**src/rtl/mem_lsu_pkg.sv**
```systemverilog
// ============================================================================
// Module : mem_lsu_pkg
// Brief  : Shared size encodings, FSM state type and lane constants for the LSU
// Rev    : 1.0
// ============================================================================
`default_nettype none

package mem_lsu_pkg;

    localparam logic [1:0] SZ_B = 2'd0;
    localparam logic [1:0] SZ_H = 2'd1;
    localparam logic [1:0] SZ_W = 2'd2;

    localparam int LANE_BYTES = 4;

    typedef enum logic [1:0] {
        IDLE = 2'd0,
        ACC0 = 2'd1,
        ACC1 = 2'd2,
        RESP = 2'd3
    } lsu_state_t;

    // Encoding 3 is illegal; it maps to 4 so the range check stays well formed.
    function automatic logic [2:0] size_nbytes(input logic [1:0] size);
        logic [2:0] nb;
        case (size)
            SZ_B:    nb = 3'd1;
            SZ_H:    nb = 3'd2;
            default: nb = 3'd4;
        endcase
        return nb;
    endfunction

endpackage

`default_nettype wire

```
**src/rtl/mem_lsu_if.sv**
```systemverilog
// ============================================================================
// Module : mem_lsu_if
// Brief  : Core request/response handshake plus data-memory port of the LSU
// Rev    : 1.0
// ============================================================================
`default_nettype none

interface mem_lsu_if #(
    parameter int DEPTH = 32
) ();
    localparam int AW = $clog2(DEPTH) + 2;

    logic          req_valid;
    logic          req_ready;
    logic          req_we;
    logic [1:0]    req_size;
    logic          req_unsigned;
    logic [31:0]   req_addr;
    logic [31:0]   req_wdata;
    logic          resp_valid;
    logic [31:0]   resp_rdata;
    logic          resp_err;
    logic [AW-1:0] mem_addr;
    logic [31:0]   mem_rdata;
    logic          mem_we;
    logic [3:0]    mem_wmask;
    logic [31:0]   mem_wdata;

    // Environment side: core pipeline plus the data memory.
    modport master (
        output req_valid, req_we, req_size, req_unsigned, req_addr, req_wdata,
        output mem_rdata,
        input  req_ready, resp_valid, resp_rdata, resp_err,
        input  mem_addr, mem_we, mem_wmask, mem_wdata
    );

    modport slave (
        input  req_valid, req_we, req_size, req_unsigned, req_addr, req_wdata,
        input  mem_rdata,
        output req_ready, resp_valid, resp_rdata, resp_err,
        output mem_addr, mem_we, mem_wmask, mem_wdata
    );

endinterface

`default_nettype wire

```
**src/rtl/mem_lsu_align.sv**
```systemverilog
// ============================================================================
// Module : mem_lsu_align
// Brief  : Combinational lane steering for stores and extraction/extension for loads
// Rev    : 1.0
// ============================================================================
`default_nettype none

module mem_lsu_align
    import mem_lsu_pkg::*;
(
    input  wire logic [1:0]  off,
    input  wire logic [1:0]  size,
    input  wire logic [31:0] wdata,
    input  wire logic [31:0] buf_lo,
    input  wire logic [31:0] buf_hi,
    input  wire logic        is_unsigned,
    output logic      [63:0] data64,
    output logic      [7:0]  mask8,
    output logic             crossing,
    output logic      [31:0] rdata
);

    logic [2:0]  w_nbytes;
    logic [4:0]  w_sh;
    logic [7:0]  w_base_mask;
    logic [31:0] w_v;

    assign w_nbytes = size_nbytes(size);
    assign w_sh     = {off, 3'b000};

    // Two adjacent words form a 64-bit window; the shift lands bytes in their lanes.
    assign data64   = {32'b0, wdata} << w_sh;
    assign crossing = ({1'b0, off} + w_nbytes) > 3'd4;

    always_comb begin
        case (size)
            SZ_B:    w_base_mask = 8'h01;
            SZ_H:    w_base_mask = 8'h03;
            default: w_base_mask = 8'h0F;
        endcase
    end

    assign mask8 = w_base_mask << off;

    assign w_v = 32'({buf_hi, buf_lo} >> w_sh);

    always_comb begin
        case (size)
            SZ_B:    rdata = is_unsigned ? {24'b0, w_v[7:0]}
                                         : {{24{w_v[7]}}, w_v[7:0]};
            SZ_H:    rdata = is_unsigned ? {16'b0, w_v[15:0]}
                                         : {{16{w_v[15]}}, w_v[15:0]};
            default: rdata = w_v;
        endcase
    end

endmodule

`default_nettype wire

```
**src/rtl/mem_lsu.sv**
```systemverilog
// ============================================================================
// Module : mem_lsu
// Brief  : Load/store initiator with word splitting, range check and load extension
// Rev    : 1.0
// ============================================================================
`default_nettype none

module mem_lsu
    import mem_lsu_pkg::*;
#(
    parameter int DEPTH = 32,
    parameter int WIDTH = 32
) (
    input  wire logic clk,
    input  wire logic rst,
    mem_lsu_if.slave  bus
);

    localparam int          AW    = $clog2(DEPTH) + 2;
    localparam logic [32:0] LIMIT = 33'(DEPTH * LANE_BYTES);

    lsu_state_t       r_state;
    lsu_state_t       w_next;

    logic [AW-1:0]    r_addr;
    logic [1:0]       r_size;
    logic             r_we;
    logic             r_uns;
    logic             r_err;
    logic [WIDTH-1:0] r_wdata;
    logic [WIDTH-1:0] r_buf_lo;
    logic [WIDTH-1:0] r_buf_hi;

    logic             w_accept;
    logic             w_illegal;
    logic [32:0]      w_last;
    logic [63:0]      w_data64;
    logic [7:0]       w_mask8;
    logic             w_cross;
    logic [31:0]      w_ext;
    logic [AW-1:0]    w_word0;

    logic             w_req_ready;
    logic             w_resp_valid;
    logic [31:0]      w_resp_rdata;
    logic             w_resp_err;
    logic [AW-1:0]    w_mem_addr;
    logic             w_mem_we;
    logic [3:0]       w_mem_wmask;
    logic [31:0]      w_mem_wdata;

    assign w_accept = bus.req_valid && (r_state == IDLE);

    // 33-bit sum so an address near 2^32 cannot wrap back into range.
    assign w_last    = {1'b0, bus.req_addr} + 33'(size_nbytes(bus.req_size)) - 33'd1;
    assign w_illegal = (bus.req_size == 2'd3) || (w_last >= LIMIT);

    assign w_word0 = {r_addr[AW-1:2], 2'b00};

    mem_lsu_align u_align (
        .off         (r_addr[1:0]),
        .size        (r_size),
        .wdata       (r_wdata),
        .buf_lo      (r_buf_lo),
        .buf_hi      (r_buf_hi),
        .is_unsigned (r_uns),
        .data64      (w_data64),
        .mask8       (w_mask8),
        .crossing    (w_cross),
        .rdata       (w_ext)
    );

    always_ff @(posedge clk) begin
        if (!rst) begin
            r_state <= IDLE;
        end else begin
            r_state <= w_next;
        end
    end

    always_comb begin
        w_next = r_state;
        case (r_state)
            IDLE: if (w_accept) w_next = w_illegal ? RESP : ACC0;
            ACC0: w_next = w_cross ? ACC1 : RESP;
            ACC1: w_next = RESP;
            RESP: w_next = IDLE;
            default: w_next = IDLE;
        endcase
    end

    always_ff @(posedge clk) begin
        if (!rst) begin
            r_addr   <= '0;
            r_size   <= '0;
            r_we     <= 1'b0;
            r_uns    <= 1'b0;
            r_err    <= 1'b0;
            r_wdata  <= '0;
            r_buf_lo <= '0;
            r_buf_hi <= '0;
        end else begin
            if (w_accept) begin
                r_addr  <= bus.req_addr[AW-1:0];
                r_size  <= bus.req_size;
                r_we    <= bus.req_we;
                r_uns   <= bus.req_unsigned;
                r_err   <= w_illegal;
                r_wdata <= bus.req_wdata;
            end
            if (r_state == ACC0 && !r_we) r_buf_lo <= bus.mem_rdata;
            if (r_state == ACC1 && !r_we) r_buf_hi <= bus.mem_rdata;
        end
    end

    always_comb begin
        w_req_ready  = 1'b0;
        w_resp_valid = 1'b0;
        w_resp_rdata = '0;
        w_resp_err   = 1'b0;
        w_mem_addr   = '0;
        w_mem_we     = 1'b0;
        w_mem_wmask  = '0;
        w_mem_wdata  = '0;
        case (r_state)
            IDLE: w_req_ready = 1'b1;
            ACC0: begin
                w_mem_addr = w_word0;
                if (r_we) begin
                    w_mem_we    = 1'b1;
                    w_mem_wmask = w_mask8[3:0];
                    w_mem_wdata = w_data64[31:0];
                end
            end
            ACC1: begin
                w_mem_addr = w_word0 + AW'(LANE_BYTES);
                if (r_we) begin
                    w_mem_we    = 1'b1;
                    w_mem_wmask = w_mask8[7:4];
                    w_mem_wdata = w_data64[63:32];
                end
            end
            RESP: begin
                w_resp_valid = 1'b1;
                w_resp_err   = r_err;
                w_resp_rdata = (r_err || r_we) ? 32'd0 : w_ext;
            end
            default: ;
        endcase
    end

    assign bus.req_ready  = w_req_ready;
    assign bus.resp_valid = w_resp_valid;
    assign bus.resp_rdata = w_resp_rdata;
    assign bus.resp_err   = w_resp_err;
    assign bus.mem_addr   = w_mem_addr;
    assign bus.mem_we     = w_mem_we;
    assign bus.mem_wmask  = w_mem_wmask;
    assign bus.mem_wdata  = w_mem_wdata;

endmodule

`default_nettype wire
```
**src/flat_wrapper.sv**
```systemverilog
// flat-port wrapper written by rule: the top's interface ports become plain ports
module mem_lsu_flat import mem_lsu_pkg::*;
#(
    parameter int DEPTH = 32,
    parameter int WIDTH = 32
)
  (clk, rst, bus_req_valid, bus_req_we, bus_req_size, bus_req_unsigned, bus_req_addr, bus_req_wdata, bus_mem_rdata, bus_req_ready, bus_resp_valid, bus_resp_rdata, bus_resp_err, bus_mem_addr, bus_mem_we, bus_mem_wmask, bus_mem_wdata);
  mem_lsu_if #(.DEPTH(DEPTH)) bus_i ();
  input  wire logic clk;
  input  wire logic rst;
  input wire logic [$bits(bus_i.req_valid)-1:0] bus_req_valid;
  input wire logic [$bits(bus_i.req_we)-1:0] bus_req_we;
  input wire logic [$bits(bus_i.req_size)-1:0] bus_req_size;
  input wire logic [$bits(bus_i.req_unsigned)-1:0] bus_req_unsigned;
  input wire logic [$bits(bus_i.req_addr)-1:0] bus_req_addr;
  input wire logic [$bits(bus_i.req_wdata)-1:0] bus_req_wdata;
  input wire logic [$bits(bus_i.mem_rdata)-1:0] bus_mem_rdata;
  output wire logic [$bits(bus_i.req_ready)-1:0] bus_req_ready;
  output wire logic [$bits(bus_i.resp_valid)-1:0] bus_resp_valid;
  output wire logic [$bits(bus_i.resp_rdata)-1:0] bus_resp_rdata;
  output wire logic [$bits(bus_i.resp_err)-1:0] bus_resp_err;
  output wire logic [$bits(bus_i.mem_addr)-1:0] bus_mem_addr;
  output wire logic [$bits(bus_i.mem_we)-1:0] bus_mem_we;
  output wire logic [$bits(bus_i.mem_wmask)-1:0] bus_mem_wmask;
  output wire logic [$bits(bus_i.mem_wdata)-1:0] bus_mem_wdata;
  assign bus_i.req_valid = bus_req_valid;
  assign bus_i.req_we = bus_req_we;
  assign bus_i.req_size = bus_req_size;
  assign bus_i.req_unsigned = bus_req_unsigned;
  assign bus_i.req_addr = bus_req_addr;
  assign bus_i.req_wdata = bus_req_wdata;
  assign bus_i.mem_rdata = bus_mem_rdata;
  assign bus_req_ready = bus_i.req_ready;
  assign bus_resp_valid = bus_i.resp_valid;
  assign bus_resp_rdata = bus_i.resp_rdata;
  assign bus_resp_err = bus_i.resp_err;
  assign bus_mem_addr = bus_i.mem_addr;
  assign bus_mem_we = bus_i.mem_we;
  assign bus_mem_wmask = bus_i.mem_wmask;
  assign bus_mem_wdata = bus_i.mem_wdata;
  mem_lsu #(.DEPTH(DEPTH), .WIDTH(WIDTH)) u_core (.clk(clk), .rst(rst), .bus(bus_i));
endmodule
```
**config.mk**
```make
export PLATFORM = ihp-sg13g2
export DESIGN_NAME = mem_lsu_flat
export DESIGN_NICKNAME = d
export VERILOG_FILES = /design/src/rtl/mem_lsu_pkg.sv /design/src/rtl/mem_lsu_if.sv /design/src/rtl/mem_lsu_align.sv /design/src/rtl/mem_lsu.sv /design/src/flat_wrapper.sv
export SDC_FILE = /design/constraint.sdc
export NUM_CORES = 1
export LEC_CHECK = 0
export ABC_AREA = 1
export BUFFER_PORTS_ARGS = -buffer_cell sg13g2_buf_2
export CAP_MARGIN = 10
export CORE_MARGIN = 22
export CORE_UTILIZATION = 53
export CTS_CLUSTER_SIZE = 4
export DETAILED_ROUTE_END_ITERATION = 10
export GPL_ROUTABILITY_DRIVEN = 0
export GPL_TIMING_DRIVEN = 1
export PLACE_DENSITY = 0.8
export REMOVE_ABC_BUFFERS = 1
export SLEW_MARGIN = 10
export SYNTH_ARGS = -nofsm -noshare
export SYNTH_HDL_FRONTEND = slang
export SYNTH_HIERARCHICAL = 1
export SYNTH_SLANG_ARGS = --single-unit
```
**constraint.sdc**
```tcl
create_clock -name clk -period 1.6 [get_ports clk]
set_input_delay 0.16 -clock clk [delete_from_list [all_inputs] [get_ports clk]]
set_output_delay 0.16 -clock clk [all_outputs]
set_load 0.03 [all_outputs]
```
; ---- Word-level counts from Yosys, hierarchy flattened
; Cells that the tools add are included.
[op_classes]
shift = 3
mux = 24
n_lt_le_gt_ge = 2
n_reduce_logical = 10
add_sub_neg = 4
n_eq_ne = 7
[op_table]
columns = op, count
row1 = 32-bit two-way mux, 6
row2 = 32-bit case mux with 2 select lines, 2
row3 = 32-bit by 5-bit left shift with 64-bit output, 1
row4 = 64-bit by 5-bit >> shifter with 32-bit output, 1
row5 = 32-bit by 3-bit adder with 33-bit output, 1
row6 = "33-bit by 8-bit >= comparator with 1-bit output, second input constant", 1
row7 = "33-bit by 1-bit subtractor with 33-bit output, second input constant", 1
row8 = 4-bit case mux with 2 select lines, 2
row9 = 7-bit case mux with 2 select lines, 1
row10 = 3-bit case mux with 2 select lines, 2
row11 = 4-bit two-way mux, 2
row12 = 2-bit case mux with 4 select lines, 1
row13 = 8-bit by 2-bit left shift with 8-bit output, 1
row14 = "7-bit by 3-bit adder with 7-bit output, second input constant", 1
row15 = "2-bit by 1-bit equality test with 1-bit output, second input constant", 3
row16 = "2-bit equality test, second input constant", 3
row17 = 2-bit logical NOT, 3
row18 = 1-bit two-way mux, 6
row19 = 2-bit two-way mux, 2
row20 = 2-bit by 3-bit adder with 3-bit output, 1
row21 = "3-bit > comparator, second input constant", 1
row22 = 1-bit logical AND, 3
row23 = 1-bit logical OR, 2
row24 = "2-bit by 1-bit inequality test with 1-bit output, second input constant", 1
row25 = other kinds (2), 2
[word_totals]
ff_bits = 110
elab_cells = 59

; ---- Logic depth before layout (Yosys ltp)
; Gate-level depths: netlist of the first run.
[logic_depth]
depth_word = 9
ltp_mapped = 27

; ---- Modules after synthesis
; The synthesis of the first run kept the hierarchy.
[modules_own_cells]
columns = module, instances, area_each_um2, seq_area_each_um2, cells_each
row1 = mem_lsu, 1, 12332.9, 5388.8, 939
row2 = mem_lsu_align, 1, 3606.8, 0.0, 414

; ---- Least setup slack after synthesis of the first run
; Ideal clock, no wire load.
[synth_path]
path_type = input -> register
from = in bus_req_addr[4]
to = reg u_core.r_err
t_arrival_ns = 1.571
stages = 24
setup_ns = 0.120
required_time_ns = 1.480
n_path_buf = 1
slack_ns = -0.091
cell_sequence = buf_8 inv_2 nand3_1 nand2_1 nand2_2 nand2_2 nand2_2 nand2_2 nand3_1 nand2_2 nand3_1 nand2_2 xor2_1 nand2_1 nor2_2 nand3_1 nor2_1 nand2_1 nor2_2 nand3_1 nor2b_2 nand2_2 nor3_1 nor2b_1
[synth_via]
elab_chain_len = 4
[synth_rtl]
columns = item, line
row1 = "start, declared", flat_wrapper.sv:15  ; input wire logic [$bits(bus_i.req_addr)-1:0] bus_req_addr;
row2 = 32-bit by 3-bit adder with 33-bit output, mem_lsu.sv:55  ; assign w_last = {1'b0, bus.req_addr} + 33'(size_nbytes(bus.req_size)) - 33'd1;
row3 = 33-bit by 1-bit subtractor with 33-bit output, mem_lsu.sv:55
row4 = 33-bit by 8-bit >= comparator with 1-bit output, mem_lsu.sv:56  ; assign w_illegal = (bus.req_size == 2'd3) || (w_last >= LIMIT);
row5 = 1-bit logical OR, mem_lsu.sv:56
row6 = "end signal, assigned", mem_lsu.sv:108  ; r_err <= w_illegal;
row7 = "end, declared", mem_lsu.sv:29  ; logic r_err;
; Every way passes these cells.
; A chain may end at the register's enable or synchronous reset.

; ---- Worst setup path after layout of the first run
[layout_path]
from = reg u_core.r_addr[0]
to = out bus_resp_rdata[29]
[layout_via]
elab_chain_len = 5
[layout_rtl]
columns = item, line
row1 = "start, declared", mem_lsu.sv:25  ; logic [AW-1:0] r_addr;
row2 = "start signal, assigned", mem_lsu.sv:104  ; r_addr <= bus.req_addr[AW-1:0];
row3 = 64-bit by 5-bit >> shifter with 32-bit output (*), mem_lsu_align.sv:45  ; assign w_v = 32'({buf_hi, buf_lo} >> w_sh);
row4 = 32-bit two-way mux (on tied branches), "mem_lsu_align.sv:51, mem_lsu_align.sv:49"
row5 = 32-bit case mux with 2 select lines (*), mem_lsu_align.sv:48  ; case (size)
row6 = named net u_core.w_ext[29], mem_lsu.sv:40  ; logic [31:0] w_ext;
row7 = 32-bit two-way mux (*), mem_lsu.sv:146  ; w_resp_rdata = (r_err || r_we) ? 32'd0 : w_ext;
row8 = 32-bit two-way mux (*), mem_lsu.sv:125  ; case (r_state)
row9 = "end, declared", flat_wrapper.sv:20  ; output wire logic [$bits(bus_i.resp_rdata)-1:0] bus_resp_rdata;
; The timed path passes the listed nets; every way through them passes the cells marked *.

==> results.md, run 1 <==
* Final critical-path share of the clock period at 108.3%
* Psw at 2.082 mW
* Syn_area_per_cell at 11.63 µm²
* Placement Rows at 44
* Critical Path, Cell by Cell: buf_1 -> buf_1 -> nand2_2 -> nand3_1 -> nand3_1 -> buf_2 -> buf_8 -> nand3_1 -> inv_1 -> nor3_2 -> buf_8
* Worst-path maximum fanout at 6
* DIE WIDTH at 214.2 µm
* Slew Viols, Final at 0
* Number of global-route vias before repair at 9420
* CP Launch Type: flop
* Slew headroom at 89.05%
* Reg power frac at 47.4%
* Setup crit start: u_core/r_addr[0]
* TritonRoute pass-1 iters at 5
* Register-to-Register Path Depth at 7
* Pre-CTS WS at -352.7 ps
* RR Startpoint: u_core/r_state[0]
* Antenna violations before repair at 0
* Sum Neg Setup Slack at -2054 ps
* Max-fanout violation count at 1
* Antenna cells at 0
* Initial Utilization at 54.35%
* Cell mode on critical path: nand3_1
* Ys Warns at 5
* ANT nets after route at 0
* Detailed-route via count at 10000
* Final Skew at 4.896 ps
* Worst-Margin Slew at 274.6 ps
* Final core occ at 74.24%
* Total global routing overflow at 0
* Post-route DRC at 0
* I/O Pins at 182
* Clock group share of total power at 28.1%
* Number of CTS-inserted buffers at 17
* Failing checks: fanout limit, setup timing
* LEAKAGE at 605.2 nW
* Number of port buffers at 179
* R2r setup slk at 310 ps
* PwrDens at 391.3 nW/µm²
* Clock-pin slew on the worst setup and hold paths at 30 ps
* Final wirelength at 40050 µm
* Share of cells above drive strength 1 at 24.02%
* Min cycle time layout at 1733 ps
* Die H at 214.2 µm
* Max_cap viols at 0
* Sw Share at 25.36%
* Worst VDD drop at 18.17 mV
* Crit path to: bus_resp_rdata[29]
* Nets at 1835
* Area Growth Syn to Fin at 36.59%
* Critical path type: reg2out
* Worst path max stage delay at 250 ps
* Well Taps at 0
* Final setup fails at 27
* Maximum clock path buffer count at 2
* H-tree depth at 4
* Crit end category: output port
* Filler cells at 1376
* Status: complete, but fails checks
* Required @ worst endpoint at 1440 ps
* Clk sinks at 102
* DR WL/cell at 23.02 µm
* Comb pwr share at 24.5%
* Internal power at 6.127 mW
* GRT Util Overall at 11.03%
* Largest net degree at the start of global routing at 17
* Area of the die at 45900 µm²
* Global-route wire length before repair at 59050 µm
* Final hold viol count at 0
* Fin area at 20980 µm²
* CTS tree: built
* Hold_buf cts at 0
* Cell area after synthesis at 15360 µm²
* Worst r2r dst: u_core/r_buf_lo[25]
* HP Class: in2reg
* Cell Area, Placed at 18250 µm²
* CTS root buf: buf_8
* Core Region at 28260 µm²
* RSZ-0062 raised after global routing: true
* Arrival @ worst endpoint at 1570 ps
* Slowest-stage cell, CP: dfrbpq_2
* DP HPWL at 30700 µm
* Worst-Skew Late Latency at 300 ps
* Drt via density at 5.747
* Setup ws final at -133.0 ps
* Mapped Cells at 1321
* Detailed Route Iter0 Violations at 711
* Max Clk Rate at 577.0 MHz
## layer usage
metal | track usage [%] | wire [µm] | vias to the layer above
Metal3 | 15.56 | 15430 | 420
Metal1 | - | - | 5044
Metal5 | 0 | 0 | -
Metal2 | 30.13 | 22090 | 4536
Metal4 | 0.1662 | 2536 | 0
## flip-flops by register name, summed over array words and instances, names as in the netlist
register / cells
u_core/r_addr: 7
u_core/r_buf_hi: 24
u_core/r_buf_lo: 32
u_core/r_err: 1
u_core/r_size: 2
u_core/r_state: 2
u_core/r_uns: 1
u_core/r_wdata: 32
u_core/r_we: 1
## area by class of cell
cell class              count  area [µm²]  share of cell area (%)
inverters                 207        1203                   5.733
clock buffers              17       749.3                   3.571
clock inverters            10       54.43                  0.2594
flip-flops and latches    102        5002                   23.84
tie cells                 113       820.1                   3.909
multi-input cells         903        8635                   41.15
repair buffers            388        4518                   21.53
## through the flow
stage | std cells | total power [mW] | hold slack [ps]
after floorplan | 1325 | 4.884 | 247.1
after global placement | 1683 | 5.483 | 275.3
after detailed placement | 1683 | 5.532 | 281.0
after CTS | 1727 | 7.940 | 43.03
after global routing | 1740 | 8.539 | 40.71
final | 1740 | 8.210 | 61.14
## worst min path at each step
stage,slack [ps],to,depth (start not counted),startpoint
CTS,40,u_core/r_buf_lo[27],3,bus_mem_rdata[27]
global placement,280,u_core/r_buf_lo[4],2,u_core/r_buf_lo[4]
finish,60,u_core/r_wdata[24],3,bus_req_wdata[24]
detailed placement,280,u_core/r_wdata[7],2,u_core/r_wdata[7]
global route,40,u_core/r_buf_lo[27],3,bus_mem_rdata[27]
floorplan,250,u_core/r_addr[0],2,rst
## power by group through the flow
stage / registers, mW / clock network, mW / logic (mW)
3_3_place_gp: 3.91 / 0 / 1.58
4_1_cts: 3.88 / 2.33 / 1.72
3_5_place_dp: 3.91 / 0 / 1.62
2_1_floorplan: 3.91 / 0 / 0.976
5_1_grt: 3.91 / 2.44 / 2.19
6_report: 3.89 / 2.31 / 2.01
## layout by cell type (no fill, tap or decap), types with 44 or more instances in the layout
master,n
inv_1,202
buf_2,177
a21oi_1,158
o21ai_1,155
nand2_1,143
buf_1,126
nor2_1,108
tiehi,102
dfrbpq_1,99
nand2_2,63
buf_8,58
nand3_1,54
a22oi_1,44
## worst max-delay path: cells and delay by family (launching register included)
family	cells	cell delay, ps
DFF	1	250
buffers and inverters	6	600
and+or+nand+nor	5	420
## repair_timing
item / CTS / global route
pin swaps: 17 / 58
endpoints found under the setup margin: 67 / 67
gates cloned: 0 / 0
resized for setup: 69 / 179
setup buffers: 17 / 14
(Power assumes the default switching activity.)
==> run 2: changes to the inputs <==
- CTS_BUF_LIST: not set -> sg13g2_buf_4
==> results.md, run 2 (synthesis results as in run 1) <==
* Well Taps at 0
* Number of CTS-inserted buffers at 17
* Area Growth Syn to Fin at 30.42%
* I/O Pins at 182
* PwrDens at 338.0 nW/µm²
* Cell mode on critical path: nand2_2
* Worst-Margin Slew at 276.1 ps
* Final critical-path share of the clock period at 103.4%
* Dpl cells at 1683
* Nets at 1839
* Antenna cells at 0
* Min cycle time layout at 1654 ps
* Final Skew at 4.250 ps
* Max Clk Rate at 604.7 MHz
* GRT Util Overall at 10.90%
* LEAKAGE at 630.3 nW
* Max-fanout violation count at 1
* Global-route wire length before repair at 58350 µm
* Initial Utilization at 54.35%
* CTS tree: built
* Drt via density at 5.736
* Sum Neg Setup Slack at -196.3 ps
* Commonest non-fill, non-tap cell in the layout: inv_1
* Core Region at 28260 µm²
* Layout Cells excl Fill at 1744
* Slew headroom at 88.99%
* Die H at 214.2 µm
* DIE WIDTH at 214.2 µm
* ANT nets after route at 0
* Final wirelength at 38760 µm
* Total global routing overflow at 0
* DP HPWL at 30700 µm
* TritonRoute pass-1 iters at 5
* Slew Viols, Final at 0
* Number of global-route vias before repair at 9406
* Worst path max stage delay at 120 ps
* H-tree depth at 4
* HP Class: in2reg
* Final setup fails at 10
* Wl on Metal2 at 21480 µm
* Arrival @ worst endpoint at 1860 ps
* Required @ worst endpoint at 1800 ps
* Placement Rows at 44
* Failing checks: fanout limit, setup timing
* Setup ws final at -53.73 ps
* Number of port buffers at 179
* Metal3 WL at 15020 µm
* Worst VDD drop at 21.01 mV
* Overall Power at 6.772 mW
* CP Launch Type: input pin
* Critical path type: in2reg
* Biggest regs: u_core/r_buf_lo: 32 flops, u_core/r_wdata: 32 flops, u_core/r_buf_hi: 24 flops
* Worst-path maximum fanout at 3
* Detailed Route Iter0 Violations at 727
* Worst-Skew Late Latency at 310 ps
* Filler cells at 1463
* Area of the die at 45900 µm²
* Hold_buf cts at 0
* RSZ-0062 raised after global routing: true
* WL Metal4 at 2219 µm
* Antenna violations before repair at 0
* Share of cells above drive strength 1 at 22.36%
* Post-route DRC at 0
* Status: complete, but fails checks
* Slowest-stage cell, CP: nor2b_2
* Crit end category: flop
* Final hold viol count at 0
* Max_cap viols at 0
* Maximum clock path buffer count at 2
* CTS root buf: buf_4
* Clock-pin slew on the worst setup and hold paths at 50 ps
* DR WL/cell at 22.23 µm
* Commonest non-fill, non-tap cells in the layout: 208 x inv_1, 188 x buf_2, 156 x a21oi_1
* Largest net degree at the start of global routing at 17
* Detailed-route via count at 10003
* Clk sinks at 102
[run 2: metrics by stage]
step	hold slack, ps	worst slack [ps]	util (%)	instance area (µm²)
floorplan	247.1	-1193	-	15180
global placement	275.3	-301.1	64.59	18250
detailed placement	281.0	-352.7	64.59	18250
CTS	27.61	-39.67	68.52	19360
global route	4.267	-176.4	70.88	20030
finish	45.16	-53.73	70.88	20030
[run 2: routing by layer]
layer	share of wire, %	up-vias	track usage (%)
Metal3	39	455	15.36
Metal2	55	4496	29.79
Metal1	-	5042	-
Metal5	0.11	-	0
Metal4	5.7	10	0.1369
[run 2: critical path, delay by kind of cell]
| kind | cells | cell delay, ps |
|---|---|---|
| and+or+nand+nor | 21 | 1370 |
| buffers and inverters | 4 | 220 |
| xor gates and xnor gates | 1 | 110 |
[run 2: repair_timing]
item	in CTS	in global routing
gates cloned	0	0
gates resized for setup	107	85
setup endpoints to repair	68	69
setup buffers	14	24
pin swaps	30	29
[run 2: where the power goes]
group,switching [mW],internal (mW),total (mW)
registers,0.118,3.75,3.87
logic,1.12,0.776,1.90
clock network,0.593,0.408,1.00
total,1.84,4.94,6.77
[run 2: final cells by class]
| class | instances | area (µm²) | area share (%) |
|---|---|---|---|
| Clock buffer | 17 | 246.8 | 1.232 |
| Clock inverter | 10 | 54.43 | 0.2717 |
| Inverter | 207 | 1168 | 5.833 |
| Multi-Input combinational cell | 903 | 8548 | 42.67 |
| Sequential cell | 102 | 5006 | 24.99 |
| Tie cell | 113 | 820.1 | 4.094 |
| Timing Repair Buffer | 392 | 4189 | 20.91 |
[run 2: final timing paths]
kind	slack (ps)	endpoint	start	cells after the start
worst max-delay path	-50	u_core/r_err	bus_req_addr[2]	26
worst min-delay path	50	u_core/r_wdata[24]	bus_req_wdata[24]	3
worst max register to register	300	u_core/r_buf_lo[12]	u_core/r_state[0]	7
worst min register to register	290	u_core/r_wdata[7]	u_core/r_wdata[7]	2
==> run 3: changes to the inputs <==
- BUFFER_PORTS_ARGS: -buffer_cell sg13g2_buf_2 -> -buffer_cell sg13g2_buf_4
==> results.md, run 3 (synthesis results as in run 1) <==
* Status: complete, but fails checks
* Failing checks: fanout limit, setup timing
* Min cycle time layout at 1602 ps
* Worst-path maximum fanout at 8
* Clock group share of total power at 14.8%
* Post-route DRC at 0
* Hold_buf cts at 0
* Wl on Metal2 at 20870 µm
* Biggest regs: u_core/r_buf_lo: 32 flops, u_core/r_wdata: 32 flops, u_core/r_buf_hi: 24 flops
* Sw Share at 26.82%
* Number of CTS-inserted buffers at 17
* Metal3 WL at 15500 µm
* Clk sinks at 102
* Required @ worst endpoint at 1440 ps
* ANT nets after route at 0
* CTS root buf: buf_4
* Reg power frac at 56.2%
* Commonest non-fill, non-tap cells in the layout: 210 x inv_1, 196 x buf_4, 158 x a21oi_1
* Core Region at 28260 µm²
* Worst-Margin Slew at 236.0 ps
* WHS at 41.23 ps
* Initial Utilization at 54.35%
* Placement Rows at 44
* Internal power at 5.029 mW
* PwrDens at 328.0 nW/µm²
* GRT Util Overall at 10.87%
* LEAKAGE at 600.6 nW
* Overall Power at 6.873 mW
* Largest net degree at the start of global routing at 17
* Detailed Route Iter0 Violations at 656
* Well Taps at 0
* Clock-pin slew on the worst setup and hold paths at 60 ps
* Final Skew at 9.706 ps
* Max_cap viols at 0
* TritonRoute pass-1 iters at 5
* Hold-critical path depth at 3
* Comb pwr share at 29.0%
* Detailed-route via count at 9697
* Fin area at 20960 µm²
* Arrival @ worst endpoint at 1440 ps
* Psw at 1.843 mW
* Total global routing overflow at 0
* Commonest non-fill, non-tap cell in the layout: inv_1
* Final hold viol count at 0
* Worst-Skew Late Latency at 320 ps
* RSZ-0062 raised after global routing: true
* Final wirelength at 38540 µm
* Register-to-Register Path Depth at 7
* Cell Area, Placed at 19110 µm²
* Layout Cells excl Fill at 1727
* H-tree depth at 4
* Number of port buffers at 179
* Setup ws final at -2.389 ps
* Slew headroom at 90.59%
* I/O Pins at 182
* Critical path type: reg2out
* Share of cells above drive strength 1 at 23.10%
* Nets at 1822
* Pre-CTS WS at -347.9 ps
* Filler cells at 1396
* Area of the die at 45900 µm²
* CP Launch Type: flop
* Area Growth Syn to Fin at 36.43%
* Max Clk Rate at 624.1 MHz
* Die H at 214.2 µm
* Maximum clock path buffer count at 2
* DP HPWL at 30830 µm
* Number of global-route vias before repair at 9151
* DR WL/cell at 22.32 µm
* Worst VDD drop at 5.257 mV
* Final setup fails at 2
* Final core occ at 74.15%
* WL Metal4 at 2154 µm
* Crit end category: output port
* Final critical-path share of the clock period at 100.1%
* DIE WIDTH at 214.2 µm
* Global-route wire length before repair at 58600 µm
* Drt via density at 5.615
* Antenna violations before repair at 0
* Sum Neg Setup Slack at -3.143 ps
* Antenna cells at 0
* Max-fanout violation count at 1
* CTS tree: built
* Dpl cells at 1676
* Slew Viols, Final at 0
* HP Class: in2reg
## run 3: cell count changes in the layout (fill, tap and decap cells not counted), sizes merged
cell  delta
buf     -17
## run 3: layout make-up
class / count / area (µm²) / share of cell area [%]
Timing Repair Buffer: 375 / 5104 / 24.36
Clock inverter: 10 / 54.43 / 0.2597
Tie cell: 113 / 820.1 / 3.913
Inverter: 207 / 1150 / 5.489
Sequential cell: 102 / 5004 / 23.88
Multi-Input combinational cell: 903 / 8577 / 40.93
Clock buffer: 17 / 246.8 / 1.177
## run 3: path summary, 6_finish.rpt
path / start / to / slack (ps)
hold / removal: bus_req_wdata[5] / u_core/r_wdata[5] / 40
hold reg to reg: u_core/r_wdata[26] / u_core/r_wdata[26] / 290
setup / recovery: u_core/r_addr[0] / bus_resp_rdata[11] / -2
setup reg to reg: u_core/r_state[1] / u_core/r_buf_hi[22] / 340
## run 3: power groups by stage
stage	sequential, mW	clock [mW]	combinational, mW
2_1_floorplan	3.91	0	0.976
6_report	3.87	1.02	1.99
3_5_place_dp	3.91	0	1.67
4_1_cts	3.86	1.03	1.80
5_1_grt	3.88	1.12	2.18
3_3_place_gp	3.90	0	1.63
## run 3: metal layers
metal | vias to the layer above | global-route usage (%) | part of all wire [%]
Metal5 | - | 0 | 0.031
Metal4 | 2 | 0.1564 | 5.6
Metal3 | 365 | 15.68 | 40
Metal2 | 4309 | 29.22 | 54
Metal1 | 5021 | - | -
## run 3: what timing repair did
| item | in CTS | in global routing |
|---|---|---|
| pin swaps | 15 | 45 |
| endpoints found under the setup margin | 69 | 70 |
| gates resized for setup | 108 | 121 |
| setup buffers | 13 | 11 |
## run 3: worst max-delay path, stage by stage (launching register included)
cell and delay, ps:
dfrbpq_2 240, buf_8 110, nand2_2 40, nand3_1 50
nand3_1 120, buf_4 120, buf_4 100, nand2_1 40
inv_1 30, nor3_1 130, buf_4 150
